<file path="src/rtl/led_cook_animator.sv">
// LED bar animator: rotating bar while cooking, frozen on pause, 8-step blink on done.
// Optional macro LED_BOUNCE_EN makes the bar bounce end to end instead of rotating.
module led_cook_animator #(
  parameter int CNT_W = 22
) (
  input  logic        clk,
  input  logic        rst_n,
  input  logic [4:0]  compare_num,
  input  logic        run,
  input  logic        done_pulse,
  output logic [15:0] led,
  output logic        flashing
);

  typedef enum logic [1:0] {
    IDLE,
    RUN,
    HOLD,
    DONE
  } state_t;

  state_t             state, state_n;
  logic [CNT_W-1:0]   cnt, cnt_n, mask;
  logic [4:0]         n;
  logic               tick, cnt_clr;
  logic [15:0]        pat, pat_n, led_n, adv_pat;
  logic [2:0]         blink, blink_n;
  logic               flash_n;

  // Out-of-range or unknown indices fall back to normal power.
  always_comb begin
    n = 5'd20;
    unique case (1'b1)
      (compare_num == 5'd19): n = 5'd19;
      (compare_num == 5'd21): n = 5'd21;
      default:                n = 5'd20;
    endcase
  end

  always_comb begin
    mask = ~({CNT_W{1'b1}} << (n + 5'd1));
    tick = &(cnt | ~mask);
  end

`ifdef LED_BOUNCE_EN
  logic dir, dir_n, adv_dir;

  // dir: 0 = moving left, 1 = moving right
  always_comb begin
    if (!dir) begin
      adv_pat = {pat[14:0], 1'b0};
      adv_dir = (adv_pat == 16'hF000);
    end else begin
      adv_pat = {1'b0, pat[15:1]};
      adv_dir = (adv_pat != 16'h000F);
    end
  end

  always_comb begin
    dir_n = dir;
    if (state == IDLE && run)
      dir_n = 1'b0;
    else if (state == RUN && !done_pulse && tick)
      dir_n = adv_dir;
  end

  always_ff @(posedge clk or negedge rst_n) begin
    if (!rst_n) dir <= 1'b0;
    else        dir <= dir_n;
  end
`else
  always_comb adv_pat = {pat[14:0], pat[15]};
`endif

  always_comb begin
    state_n = state;
    pat_n   = pat;
    led_n   = led;
    blink_n = blink;
    cnt_clr = 1'b0;
    case (state)
      IDLE: begin
        led_n = 16'h0000;
        if (run) begin
          state_n = RUN;
          pat_n   = 16'h000F;
          led_n   = 16'h000F;
          cnt_clr = 1'b1;
        end
      end
      RUN: begin
        if (done_pulse) begin
          state_n = DONE;
          led_n   = 16'hFFFF;
          blink_n = 3'd0;
          cnt_clr = 1'b1;
        end else begin
          if (tick) pat_n = adv_pat;
          led_n = pat_n;
          if (!run) state_n = HOLD;
        end
      end
      HOLD: begin
        led_n = pat;
        if (done_pulse) begin
          state_n = DONE;
          led_n   = 16'hFFFF;
          blink_n = 3'd0;
          cnt_clr = 1'b1;
        end else if (run) begin
          state_n = RUN;
        end
      end
      DONE: begin
        if (tick) begin
          blink_n = blink + 3'd1;
          led_n   = ~led;
          if (blink == 3'd7) begin
            state_n = IDLE;
            led_n   = 16'h0000;
          end
        end
      end
      default: begin
        state_n = IDLE;
        led_n   = 16'h0000;
      end
    endcase
    flash_n = (state_n == DONE);
    cnt_n   = cnt_clr ? '0 : cnt + 1'b1;
  end

  always_ff @(posedge clk or negedge rst_n) begin
    if (!rst_n) begin
      state    <= IDLE;
      cnt      <= '0;
      pat      <= 16'h000F;
      led      <= 16'h0000;
      blink    <= 3'd0;
      flashing <= 1'b0;
    end else begin
      state    <= state_n;
      cnt      <= cnt_n;
      pat      <= pat_n;
      led      <= led_n;
      blink    <= blink_n;
      flashing <= flash_n;
    end
  end

endmodule

</file>
<file path="config.mk">
export PLATFORM = ihp-sg13g2
export DESIGN_NAME = led_cook_animator
export DESIGN_NICKNAME = d
export VERILOG_FILES = /design/src/rtl/led_cook_animator.sv
export SDC_FILE = /design/constraint.sdc
export NUM_CORES = 1
export LEC_CHECK = 0
export ABC_AREA = 1
export ABC_CLOCK_PERIOD_IN_PS = 2500
export BUFFER_PORTS_ARGS = -buffer_cell sg13g2_buf_4
export CAP_MARGIN = 20
export CORE_MARGIN = 22
export CORE_UTILIZATION = 31
export DETAILED_ROUTE_END_ITERATION = 10
export SKIP_CTS_REPAIR_TIMING = 1
export SLEW_MARGIN = 20
export SYNTH_ARGS = -nofsm -noshare
export SYNTH_HDL_FRONTEND = slang
export SYNTH_SLANG_ARGS = --single-unit
</file>
<file path="constraint.sdc">
create_clock -name clk -period 2.5 [get_ports clk]
set_input_delay 0.25 -clock clk [delete_from_list [all_inputs] [get_ports clk]]
set_output_delay 0.25 -clock clk [all_outputs]
set_load 0.01 [all_outputs]
</file>
==> results of run 1 <==
layer usage:
layer / part of all wire (%) / up-vias
Metal1: - / 1514
Metal2: 53 / 1272
Metal5: 0 / -
Metal4: 2.1 / 0
Metal3: 45 / 47
synthesized netlist by cell type (4+ instances only):
cell	instances	area, um^2
sg13g2_a21oi_1	19	172.4
sg13g2_a221oi_1	4	58.06
sg13g2_a22oi_1	12	130.2
sg13g2_buf_1	9	65.32
sg13g2_dfrbpq_1	60	2939
sg13g2_inv_1	68	370.1
sg13g2_nand2_1	82	595.1
sg13g2_nand3_1	39	353.8
sg13g2_nor2_1	60	435.5
sg13g2_nor2b_1	18	163.3
sg13g2_nor3_1	22	199.6
sg13g2_nor3_2	6	97.98
sg13g2_o21ai_1	6	54.43
stage by stage:
| step | setup slack [ns] | total power (W) |
|---|---|---|
| final | 0.2581 | 0.002696 |
| after global routing | 0.02948 | 0.002821 |
| after CTS | 0.2395 | 0.002718 |
| after detailed placement | 0.2662 | 0.001944 |
| after global placement | 0.3752 | 0.001933 |
| after floorplan | 0.6630 | 0.001786 |
layout make-up:
cell class | count | area share, %
Clock buffer | 17 | 5.827
Sequential cell | 60 | 43.70
Clock inverter | 4 | 0.3237
Inverter | 69 | 5.665
Timing Repair Buffer | 65 | 9.738
Multi-Input combinational cell | 275 | 34.75
worst max path at each step:
stage	end	slack, ns	cells after the start
after global routing	led[15]	0.03	14
final	led[15]	0.26	14
after floorplan	led[14]	0.66	15
after CTS	blink[1]	0.24	13
after detailed placement	pat[1]	0.27	15
after global placement	pat[3]	0.38	15
state kept, by name, summed over array words and instances, names as in the netlist:
signal / flops
state: 2
blink: 3
pat: 16
flashing: 1
led: 16
cnt: 22
power breakdown:
group	total, W	internal [W]	switching (W)
sequential	0.00159	0.00152	0.0000762
clock	0.000766	0.000486	0.000279
combinational	0.000335	0.000173	0.000161
kinds of logic after synthesis:
group | count (synthesis) | synth area share, %
buf+inv | 83 | 8.926
simple gates | 233 | 32.92
compound gates | 41 | 7.165
flops | 60 | 50.74
xor+xnor | 1 | 0.2506
==> Implementation_results.wiki, run 1 <==
{| class="wikitable"
! Metric !! Value
|-
| Reg-to-reg slack, setup || 0.26 ns
|-
| Metal4 Wirelength || 219 um
|-
| Clock insertion delay at the later pin of the skew report || 0.33 ns
|-
| Slew HR || 84.53%
|-
| Count of maximum capacitance violations || 0
|-
| Final count of negative-setup-slack endpoints || 0
|-
| Ports placed on the boundary || 26
|-
| Height of the die || 180.7 um
|-
| DPL Wire Length || 7957 um
|-
| Combined area of the multi-input logic cells || 2337 um^2
|-
| First drt pass iteration count || 4
|-
| Antenna fix cells || 0
|-
| Post-layout min period || 2.242 ns
|-
| Count of buffer and inverter cells on the critical path || 2
|-
| Run status || finished, violations left
|-
| Clock Path Buffers || 2
|-
| Crit path max-delay cell type || sg13g2_nand4_1
|-
| Yosys Warn Count || 1
|-
| Kind of capture point of the worst setup path || flip-flop
|-
| Worst reg2reg path depth || 14
|-
| Final cell count without fillers || 490
|-
| H-tree depth reported by CTS || 4
|-
| Proportion of synthesized chip area in sequential cells || 50.74%
|-
| Setup repair after global routing missed its margin || false
|-
| Critical register-to-register path endpoint || led[15]
|-
| Final setup TNS || 0 ns
|-
| Actual slew at the worst max-slew pin || 0.3880 ns
|-
| Cell chain of the critical path || nand2_2 -> nor3_2 -> nand4_1 -> nor3_2 -> nand3_1 -> nor3_2 -> nand3_1 -> nor3_2 -> nand3_1 -> buf_1 -> buf_1 -> nand2_1 -> nand3_1 -> a21oi_1
|-
| Metal2 Wirelength || 5609 um
|-
| Number of routed nets with antenna violations || 0
|-
| Chip Width || 180.7 um
|-
| Start of the worst register-to-register path || cnt[0]
|-
| Number of hold violations in the final report || 0
|-
| Antenna violations before repair || 0
|-
| Global placer's final weighted congestion || 0.4989
|-
| Via Count || 2833
|-
| Netlist area before placement || 5793 um^2
|-
| Post-Route Utilization || 37.29%
|-
| Biggest fanout along the worst timing path || 8
|-
| Starting density of the core || 32.12%
|-
| Dominant synthesized flop cell || sg13g2_dfrbpq_1
|-
| Global routing Metal4 resource utilization || 0%
|-
| Launch point of the worst path || cnt[0]
|-
| Hold path startpoint || run
|-
| TritonCTS clock tree || built
|-
| Worst-case hold path end point || state[1]
|-
| Via count of the first global-routing pass || 2859
|-
| Final number of max-transition violations || 0
|-
| Worst stage delay on the critical path || 0.25 ns
|-
| Static leakage || 736.7 nW
|-
| Net count, final || 497
|-
| Vias/cell || 5.782
|-
| Worst path required time || 2.71 ns
|-
| Metal2 usage || 11.22%
|-
| Largest net degree at the start of global routing || 17
|-
| Setup Crit Path Kind || reg -> reg
|-
| Tap Count || 0
|-
| VDD IR-drop max || 0.005453 V
|-
| Worst hold-check slack || 0.08740 ns
|-
| Number of nets produced by synthesis || 427
|-
| Fill cell count || 1167
|-
| Gate Count Post-Synth || 418
|-
| Total routing resource utilization after global routing || 4.564%
|-
| Synthesis-to-layout area growth || 16.10%
|-
| #FFs+latches synth || 60
|-
| Leading cell type in the layout, fill and taps excluded || sg13g2_nand2_1
|-
| Number of distinct library cells after synthesis || 21
|-
| GR Layer Usage Metal3 || 7.459%
|-
| Synthesized area divided by synthesized cell count || 13.86 um^2
|-
| Fmax || 446.0 MHz
|-
| Final clock period utilization by the worst path || 89.68%
|-
| Global-route wire length before repair || 17280 um
|-
| Number of instances on the worst hold path || 2
|-
| Final setup skew || 0.006398 ns
|-
| Clock transition at the registers of the reported paths || 0.03 ns
|-
| Register cell area after layout || 2939 um^2
|-
| Most crowded layer after global routing || Metal2
|-
| Buffers on Ports || 25
|-
| FP Rows || 35
|-
| Wire length per cell || 21.44 um
|-
| Violations in the final reports || fanout limit
|-
| CTS root buffer || sg13g2_buf_4
|-
| Commonest cells after routing, fill and taps aside || sg13g2_nand2_1, sg13g2_inv_1, sg13g2_nor2_1, sg13g2_dfrbpq_1
|-
| Total number of clock tree sinks || 60
|-
| DRC viols || 0
|-
| Hold WC Path Type || in -> reg
|-
| 1st-iter DRT viols || 123
|-
| Final routed wirelength across all metal layers || 10500 um
|-
| Data arrival, critical path || 2.45 ns
|-
| Delay-heaviest family, CP || simple AND/OR/NAND/NOR gates
|-
| Pins over their fanout limit || 1
|-
| Total overflow reported by the global router || 0
|-
| Die ar. || 32650 um^2
|-
| Core area || 18040 um^2
|-
| DP Cell Count || 464
|-
| Element type at the critical path start || flip-flop
|-
| Instance area after placement || 6276 um^2
|-
| Final Instance Area || 6726 um^2
|-
| Metal3 Wirelength || 4676 um
|-
| Total power per unit cell area || 400.8 nW/um^2
|-
| Number of buffers created by CTS || 17
|-
| Share of cells above drive strength 1 || 10.61%
|}
(Power assumes the default switching activity.)
==> run 2: changes to the inputs <==
- CORE_MARGIN: 22 -> unset
- GPL_TIMING_DRIVEN: unset -> 0
==> run 2 against run 1 <==
Against the previous run:
- utilization grew 2.4 points
- the run still ends with fanout limit unresolved
- flip-flop and latch count unchanged
- largest power group unchanged
- worst hold slack better by 0.0062 ns
- total power increased by 0.56%
- clock power about the same
- first-iteration DRC count increased by 32%
- combinational power increased by 4%
==> Implementation_results.wiki, run 2 (synthesis results as in run 1) <==
{| class="wikitable"
! Metric !! Value
|-
| Pins over their fanout limit || 1 (unchanged)
|-
| VDD IR-drop max || 0.007030 V (+29%)
|-
| Start of the worst register-to-register path || cnt[0]
|-
| Post-Route Utilization || 39.71% (+2.4 points)
|-
| Via count of the first global-routing pass || 3011 (+5.3%)
|-
| TritonCTS clock tree || built
|-
| Kind of capture point of the worst setup path || flip-flop
|-
| Antenna fix cells || 0 (unchanged)
|-
| Slew HR || 83.46% (-1.1 points)
|-
| Run status || finished, violations left
|-
| Final setup skew || 0.004198 ns (-0.002201 ns)
|-
| Setup repair after global routing missed its margin || true
|-
| Element type at the critical path start || flip-flop
|-
| Launch point of the worst path || cnt[0]
|-
| Top reg by flops || cnt
|-
| Post-layout min period || 2.437 ns (+0.1951 ns)
|-
| Antenna violations before repair || 0 (unchanged)
|-
| Hold WC Path Type || in -> reg
|-
| FP Rows || 35 (unchanged)
|-
| Global-route wire length before repair || 19170 um (+11%)
|-
| Final clock period utilization by the worst path || 97.48% (+7.8 points)
|-
| Global placer's final weighted congestion || 0.4555 (-8.7%)
|-
| Starting density of the core || 32.12% (unchanged)
|-
| Reg-to-reg slack, setup || 0.06 ns (-0.20 ns)
|-
| Total routing resource utilization after global routing || 5.825% (+1.3 points)
|-
| Violations in the final reports || fanout limit
|-
| Net count, final || 538 (+8.2%)
|-
| Number of buffers created by CTS || 17 (unchanged)
|-
| Buffers on Ports || 25 (unchanged)
|-
| Final routed wirelength across all metal layers || 12380 um (+18%)
|-
| Number of hold violations in the final report || 0 (unchanged)
|-
| Total power per unit cell area || 378.5 nW/um^2 (-5.6%)
|-
| Clock Path Buffers || 2 (unchanged)
|-
| DRC viols || 0 (unchanged)
|-
| Hold path startpoint || run
|-
| Final Instance Area || 7161 um^2 (+6.5%)
|-
| Vias/cell || 5.883 (+1.8%)
|-
| Instance area after placement || 6367 um^2 (+1.4%)
|-
| Total number of clock tree sinks || 60 (unchanged)
|-
| Share of cells above drive strength 1 || 13.37% (+2.8 points)
|-
| Count of maximum capacitance violations || 0 (unchanged)
|-
| 1st-iter DRT viols || 162 (+32%)
|-
| Biggest fanout along the worst timing path || 4 (-4)
|-
| Total overflow reported by the global router || 0 (unchanged)
|-
| Largest net degree at the start of global routing || 17 (unchanged)
|-
| Leading cell type in the layout, fill and taps excluded || sg13g2_nand2_1
|-
| Final number of max-transition violations || 0 (unchanged)
|-
| Core area || 18040 um^2 (unchanged)
|-
| Height of the die || 171.7 um (-5.0%)
|-
| Final cell count without fillers || 531 (+8.4%)
|-
| Clock insertion delay at the later pin of the skew report || 0.33 ns (about the same)
|-
| CTS root buffer || sg13g2_buf_4
|-
| Fmax || 410.3 MHz (-8.0%)
|-
| Wire length per cell || 23.31 um (+8.8%)
|-
| Ports placed on the boundary || 26 (unchanged)
|-
| Die ar. || 29480 um^2 (-9.7%)
|-
| H-tree depth reported by CTS || 4 (unchanged)
|-
| Synthesis-to-layout area growth || 23.61%
|-
| Largest register FFs || 22 (unchanged)
|-
| Worst path required time || 2.71 ns (about the same)
|-
| DPL Wire Length || 8785 um (+10%)
|-
| Setup Crit Path Kind || reg -> reg
|-
| Biggest regs || cnt: 22 flops, led: 16 flops, pat: 16 flops
|-
| Final count of negative-setup-slack endpoints || 0 (unchanged)
|-
| Actual slew at the worst max-slew pin || 0.4147 ns (+0.02668 ns)
|-
| Static leakage || 716.3 nW (-2.8%)
|-
| DP Cell Count || 472 (+1.7%)
|-
| First drt pass iteration count || 4 (unchanged)
|-
| Chip Width || 171.7 um (-5.0%)
|-
| Commonest cells after routing, fill and taps aside || sg13g2_nand2_1, sg13g2_inv_1, sg13g2_buf_1
|-
| Number of routed nets with antenna violations || 0 (unchanged)
|-
| Data arrival, critical path || 2.65 ns (+0.20 ns)
|-
| Tap Count || 0 (unchanged)
|-
| Via Count || 3124 (+10%)
|-
| Clock transition at the registers of the reported paths || 0.03 ns (about the same)
|}
run 2: cell count changes in the layout (fill, tap and decap cells not counted), moves of 2 or more:
| cell | previous run | this run |
|---|---|---|
| sg13g2_buf_8 | 16 | 21 |
| sg13g2_nor2b_2 | 0 | 2 |
| sg13g2_buf_4 | 26 | 30 |
| sg13g2_buf_1 | 39 | 66 |
| sg13g2_buf_2 | 1 | 6 |
| sg13g2_nor2b_1 | 18 | 16 |
run 2: cell type report:
type                       count  area [um^2]
buffer                        14        136.1
sequential                    60         2941
multi-input combinational    275         2353
fill                        1141        10870
timing repair buffer          92        936.2
clock buffer                  17        391.9
clock inverter                 4        21.77
inverter                      69        381.0
run 2: stage by stage:
step | setup slack, ns | setup TNS [ns] | hold WS, ns | total power, W
CTS | -0.3212 | -2.593 | 0.08006 | 0.002719
global route | -0.1767 | -0.9549 | 0.05942 | 0.002832
global placement | 0.3052 | 0 | 0.2676 | 0.001921
finish | 0.06299 | 0 | 0.09358 | 0.002711
detailed placement | -0.3093 | -2.433 | 0.2743 | 0.001945
floorplan | 0.6630 | 0 | 0.2579 | 0.001786
run 2: report_power, final:
part	switching [W]	total (W)	internal [W]
combinational	0.000168	0.000348	0.000180
sequential	0.0000751	0.00159	0.00152
clock	0.000282	0.000768	0.000486
run 2: worst max-delay path, stage by stage (launching register included):
cell and delay [ns]:
sg13g2_dfrbpq_2 0.19, sg13g2_nand2_2 0.07, sg13g2_nor3_2 0.15, sg13g2_nand4_1 0.14, sg13g2_buf_2 0.12, sg13g2_nor3_2 0.13, sg13g2_nand3_1 0.15, sg13g2_nor3_2 0.16
sg13g2_buf_2 0.11, sg13g2_buf_2 0.07, sg13g2_buf_1 0.07, sg13g2_buf_1 0.06, sg13g2_buf_1 0.06, sg13g2_buf_1 0.07, sg13g2_buf_1 0.07, sg13g2_buf_1 0.07
sg13g2_buf_1 0.06, sg13g2_buf_1 0.06, sg13g2_buf_1 0.07, sg13g2_buf_1 0.07, sg13g2_buf_1 0.07, sg13g2_buf_1 0.06, sg13g2_buf_1 0.06, sg13g2_buf_1 0.06
sg13g2_buf_1 0.07, sg13g2_nor3_1 0.04
run 2: final timing paths:
check                                 to  cells after the start
worst max register to register   cnt[12]                     25
min in group asynchronous         cnt[9]                      3
worst min-delay path            state[1]                      2
max in group asynchronous        cnt[12]                      4
worst min register to register    cnt[0]                      1
worst max-delay path             cnt[12]                     25
run 2: routing by layer:
layer | global-route usage (%) | up-vias | wire length [um]
Metal1 | - | 1610 | -
Metal2 | 14.64 | 1404 | 6272
Metal3 | 9.176 | 108 | 5357
Metal4 | 0.06156 | 2 | 735
Metal5 | 0 | - | 13
==> run 3: changes to the inputs <==
- CELL_PAD_IN_SITES_DETAIL_PLACEMENT: unset -> 1
- CELL_PAD_IN_SITES_GLOBAL_PLACEMENT: unset -> 1
- PLACE_DENSITY_LB_ADDON: unset -> 0.1
==> run 3 against run 2 <==
Against the previous run:
- clock-buffer cell count stayed put
- maximum frequency fell by 2.1%
- register-to-register slack worse by 0.05 ns
- sequential share of layout area grew 0.42 points
- total power rose by 0.15%
- worst hold slack lost 0.011 ns
- combinational power shrank 2%
- non-clock buffer count is 8 lower
- cell count is 1.5% lower
- largest power group unchanged
- first-iteration DRC count decreased by 32%
- the flow still finishes with violations (fanout limit)
- die area is the same
==> Implementation_results.wiki, run 3 (synthesis results as in run 1) <==
{| class="wikitable"
! Metric !! Value
|-
| Via count of the first global-routing pass || 3123 (+3.7%)
|-
| Largest net degree at the start of global routing || 17 (unchanged)
|-
| 1st-iter DRT viols || 110 (-32%)
|-
| Biggest regs || cnt: 22 flops, led: 16 flops, pat: 16 flops
|-
| Final clock period utilization by the worst path || 99.61% (+2.1 points)
|-
| Instance area after placement || 6359 um^2 (-0.11%)
|-
| Synthesis-to-layout area growth || 22.36%
|-
| Antenna violations before repair || 0 (unchanged)
|-
| Net switching power of the design || 0.0005297 W (+0.99%)
|-
| Data arrival, critical path || 2.70 ns (+0.05 ns)
|-
| H-tree depth reported by CTS || 4 (unchanged)
|-
| Buffers on Ports || 25 (unchanged)
|-
| Total overflow reported by the global router || 0 (unchanged)
|-
| Count of maximum capacitance violations || 0 (unchanged)
|-
| DRC viols || 0 (unchanged)
|-
| VDD IR-drop max || 0.002607 V (-63%)
|-
| Cell Int Power || 0.002184 W (about the same)
|-
| Vias/cell || 5.772 (-1.9%)
|-
| Metal3 Wirelength || 5849 um (+9.2%)
|-
| Number of instances on the worst hold path || 2 (unchanged)
|-
| Number of buffers created by CTS || 17 (unchanged)
|-
| Setup Crit Path Kind || reg -> reg
|-
| Clock transition at the registers of the reported paths || 0.03 ns (about the same)
|-
| Reg-to-reg slack, setup || 0.01 ns (-0.05 ns)
|-
| Element type at the critical path start || flip-flop
|-
| Metal2 Wirelength || 7714 um (+23%)
|-
| Clock Path Buffers || 2 (unchanged)
|-
| Post-layout min period || 2.490 ns (+0.05328 ns)
|-
| Wire length per cell || 26.10 um (+12%)
|-
| Total power per unit cell area || 383.0 nW/um^2 (+1.2%)
|-
| Height of the die || 171.7 um (unchanged)
|-
| Global-route wire length before repair || 21000 um (+9.5%)
|-
| TritonCTS clock tree || built
|-
| Kind of capture point of the worst setup path || flip-flop
|-
| Number of routed nets with antenna violations || 0 (unchanged)
|-
| Fmax || 401.6 MHz (-2.1%)
|-
| Ports placed on the boundary || 26 (unchanged)
|-
| Pins over their fanout limit || 1 (unchanged)
|-
| Relative contribution of the clock network to total power || 28.7% (+0.4 points)
|-
| Sequential fraction of design power || 58.7% (about the same)
|-
| Share of cells above drive strength 1 || 12.62% (-0.75 points)
|-
| Slew HR || 81.88% (-1.6 points)
|-
| Net count, final || 530 (-1.5%)
|-
| Total routing resource utilization after global routing || 6.391% (+0.57 points)
|-
| Metal4 Wirelength || 88 um (-88%)
|-
| Via Count || 3019 (-3.4%)
|-
| Violations in the final reports || fanout limit
|-
| Worst hold-check slack || 0.08284 ns (-0.01074 ns)
|-
| Actual slew at the worst max-slew pin || 0.4543 ns (+0.03963 ns)
|-
| CTS root buffer || sg13g2_buf_4
|-
| Commonest cells after routing, fill and taps aside || sg13g2_nand2_1, sg13g2_inv_1, sg13g2_nor2_1, sg13g2_buf_1, sg13g2_dfrbpq_1
|-
| Switching power share of the total || 19.51% (+0.16 points)
|-
| DPL Wire Length || 9823 um (+12%)
|-
| Hold WC Path Type || in -> reg
|-
| Chip Width || 171.7 um (unchanged)
|-
| Register cell area after layout || 2941 um^2 (unchanged)
|-
| Antenna fix cells || 0 (unchanged)
|-
| Biggest fanout along the worst timing path || 5 (+1)
|-
| Tap Count || 0 (unchanged)
|-
| Final routed wirelength across all metal layers || 13650 um (+10%)
|-
| Total number of clock tree sinks || 60 (unchanged)
|-
| Largest register FFs || 22 (unchanged)
|-
| Gate power share || 12.6% (-0.3 points)
|-
| Final setup skew || 0.009703 ns (+0.005506 ns)
|-
| Die ar. || 29480 um^2 (unchanged)
|-
| FP Rows || 35 (unchanged)
|-
| Worst path required time || 2.70 ns (about the same)
|-
| Worst reg2reg path depth || 24 (-4.0%)
|-
| Leading cell type in the layout, fill and taps excluded || sg13g2_nand2_1
|-
| Setup repair after global routing missed its margin || true
|-
| Core area || 18040 um^2 (unchanged)
|-
| Clock insertion delay at the later pin of the skew report || 0.34 ns (about the same)
|-
| Number of hold violations in the final report || 0 (unchanged)
|-
| Final number of max-transition violations || 0 (unchanged)
|-
| Combined area of the multi-input logic cells || 2337 um^2 (-0.69%)
|-
| Static leakage || 669.8 nW (-6.5%)
|-
| Final Instance Area || 7089 um^2 (-1.0%)
|-
| Global placer's final weighted congestion || 0.4597 (+0.92%)
|-
| Final count of negative-setup-slack endpoints || 0 (unchanged)
|-
| Fill cell count || 1330 (+17%)
|-
| First drt pass iteration count || 4 (unchanged)
|-
| Run status || finished, violations left
|-
| Top reg by flops || cnt
|-
| Starting density of the core || 32.12% (unchanged)
|}
run 3: area by class of cell:
type                    instances  share of cell area [%]
flip-flops and latches         60                   41.49
clock inverters                 4                  0.3071
clock buffers                  17                   5.529
plain buffers                  14                   2.048
inverters                      69                   5.401
multi-input cells             275                   32.97
repair buffers                 84                   12.26
run 3: critical path: stages (launching register included):
cell and delay, ns:
sg13g2_dfrbpq_2 0.19, sg13g2_nand2_2 0.08, sg13g2_nor3_2 0.13, sg13g2_nand4_1 0.12
sg13g2_buf_2 0.11, sg13g2_nor3_2 0.15, sg13g2_nand3_1 0.16, sg13g2_nor3_2 0.15
sg13g2_nand3_1 0.15, sg13g2_buf_1 0.11, sg13g2_buf_1 0.06, sg13g2_buf_1 0.06
sg13g2_buf_1 0.07, sg13g2_buf_1 0.06, sg13g2_buf_1 0.07, sg13g2_buf_1 0.07
sg13g2_buf_1 0.07, sg13g2_buf_1 0.07, sg13g2_buf_1 0.07, sg13g2_buf_1 0.08
sg13g2_buf_1 0.08, sg13g2_buf_1 0.08, sg13g2_inv_2 0.03, sg13g2_nor2_1 0.03
sg13g2_nor3_1 0.09
run 3: per-stage QoR:
step / utilization, % / power, W / std cells / TNS (ns) / worst slack [ns]
after CTS: 37.56 / 0.002736 / 492 / -3.526 / -0.3693
after detailed placement: 35.26 / 0.001945 / 471 / -3.184 / -0.3584
final: 39.31 / 0.002715 / 523 / 0 / 0.009703
after global routing: 39.31 / 0.002838 / 523 / -2.143 / -0.1826
after floorplan: - / 0.001786 / 418 / 0 / 0.6630
after global placement: 34.13 / 0.001925 / 443 / 0 / 0.1889
run 3: power by group through the flow:
stage          sequential [W]  combinational [W]  clock [W]
2_1_floorplan         0.00160           0.000186          0
3_3_place_gp          0.00160           0.000321          0
3_5_place_dp          0.00161           0.000336          0
4_1_cts               0.00160           0.000339   0.000800
5_1_grt               0.00161           0.000384   0.000841
6_report              0.00159           0.000341   0.000779
run 3: worst paths after layout:
path,from,to
max,cnt[0],cnt[16]
min,run,state[1]
max reg2reg,cnt[0],cnt[16]
min reg2reg,cnt[8],cnt[8]
max in group asynchronous,rst_n,cnt[7]
min in group asynchronous,rst_n,cnt[15]
run 3: layer usage:
| metal | global-route usage [%] | share of wire [%] | vias up |
|---|---|---|---|
| Metal1 | - | - | 1582 |
| Metal2 | 16.13 | 57 | 1418 |
| Metal3 | 10.06 | 43 | 19 |
| Metal4 | 0 | 0.64 | 0 |
| Metal5 | 0 | 0 | - |
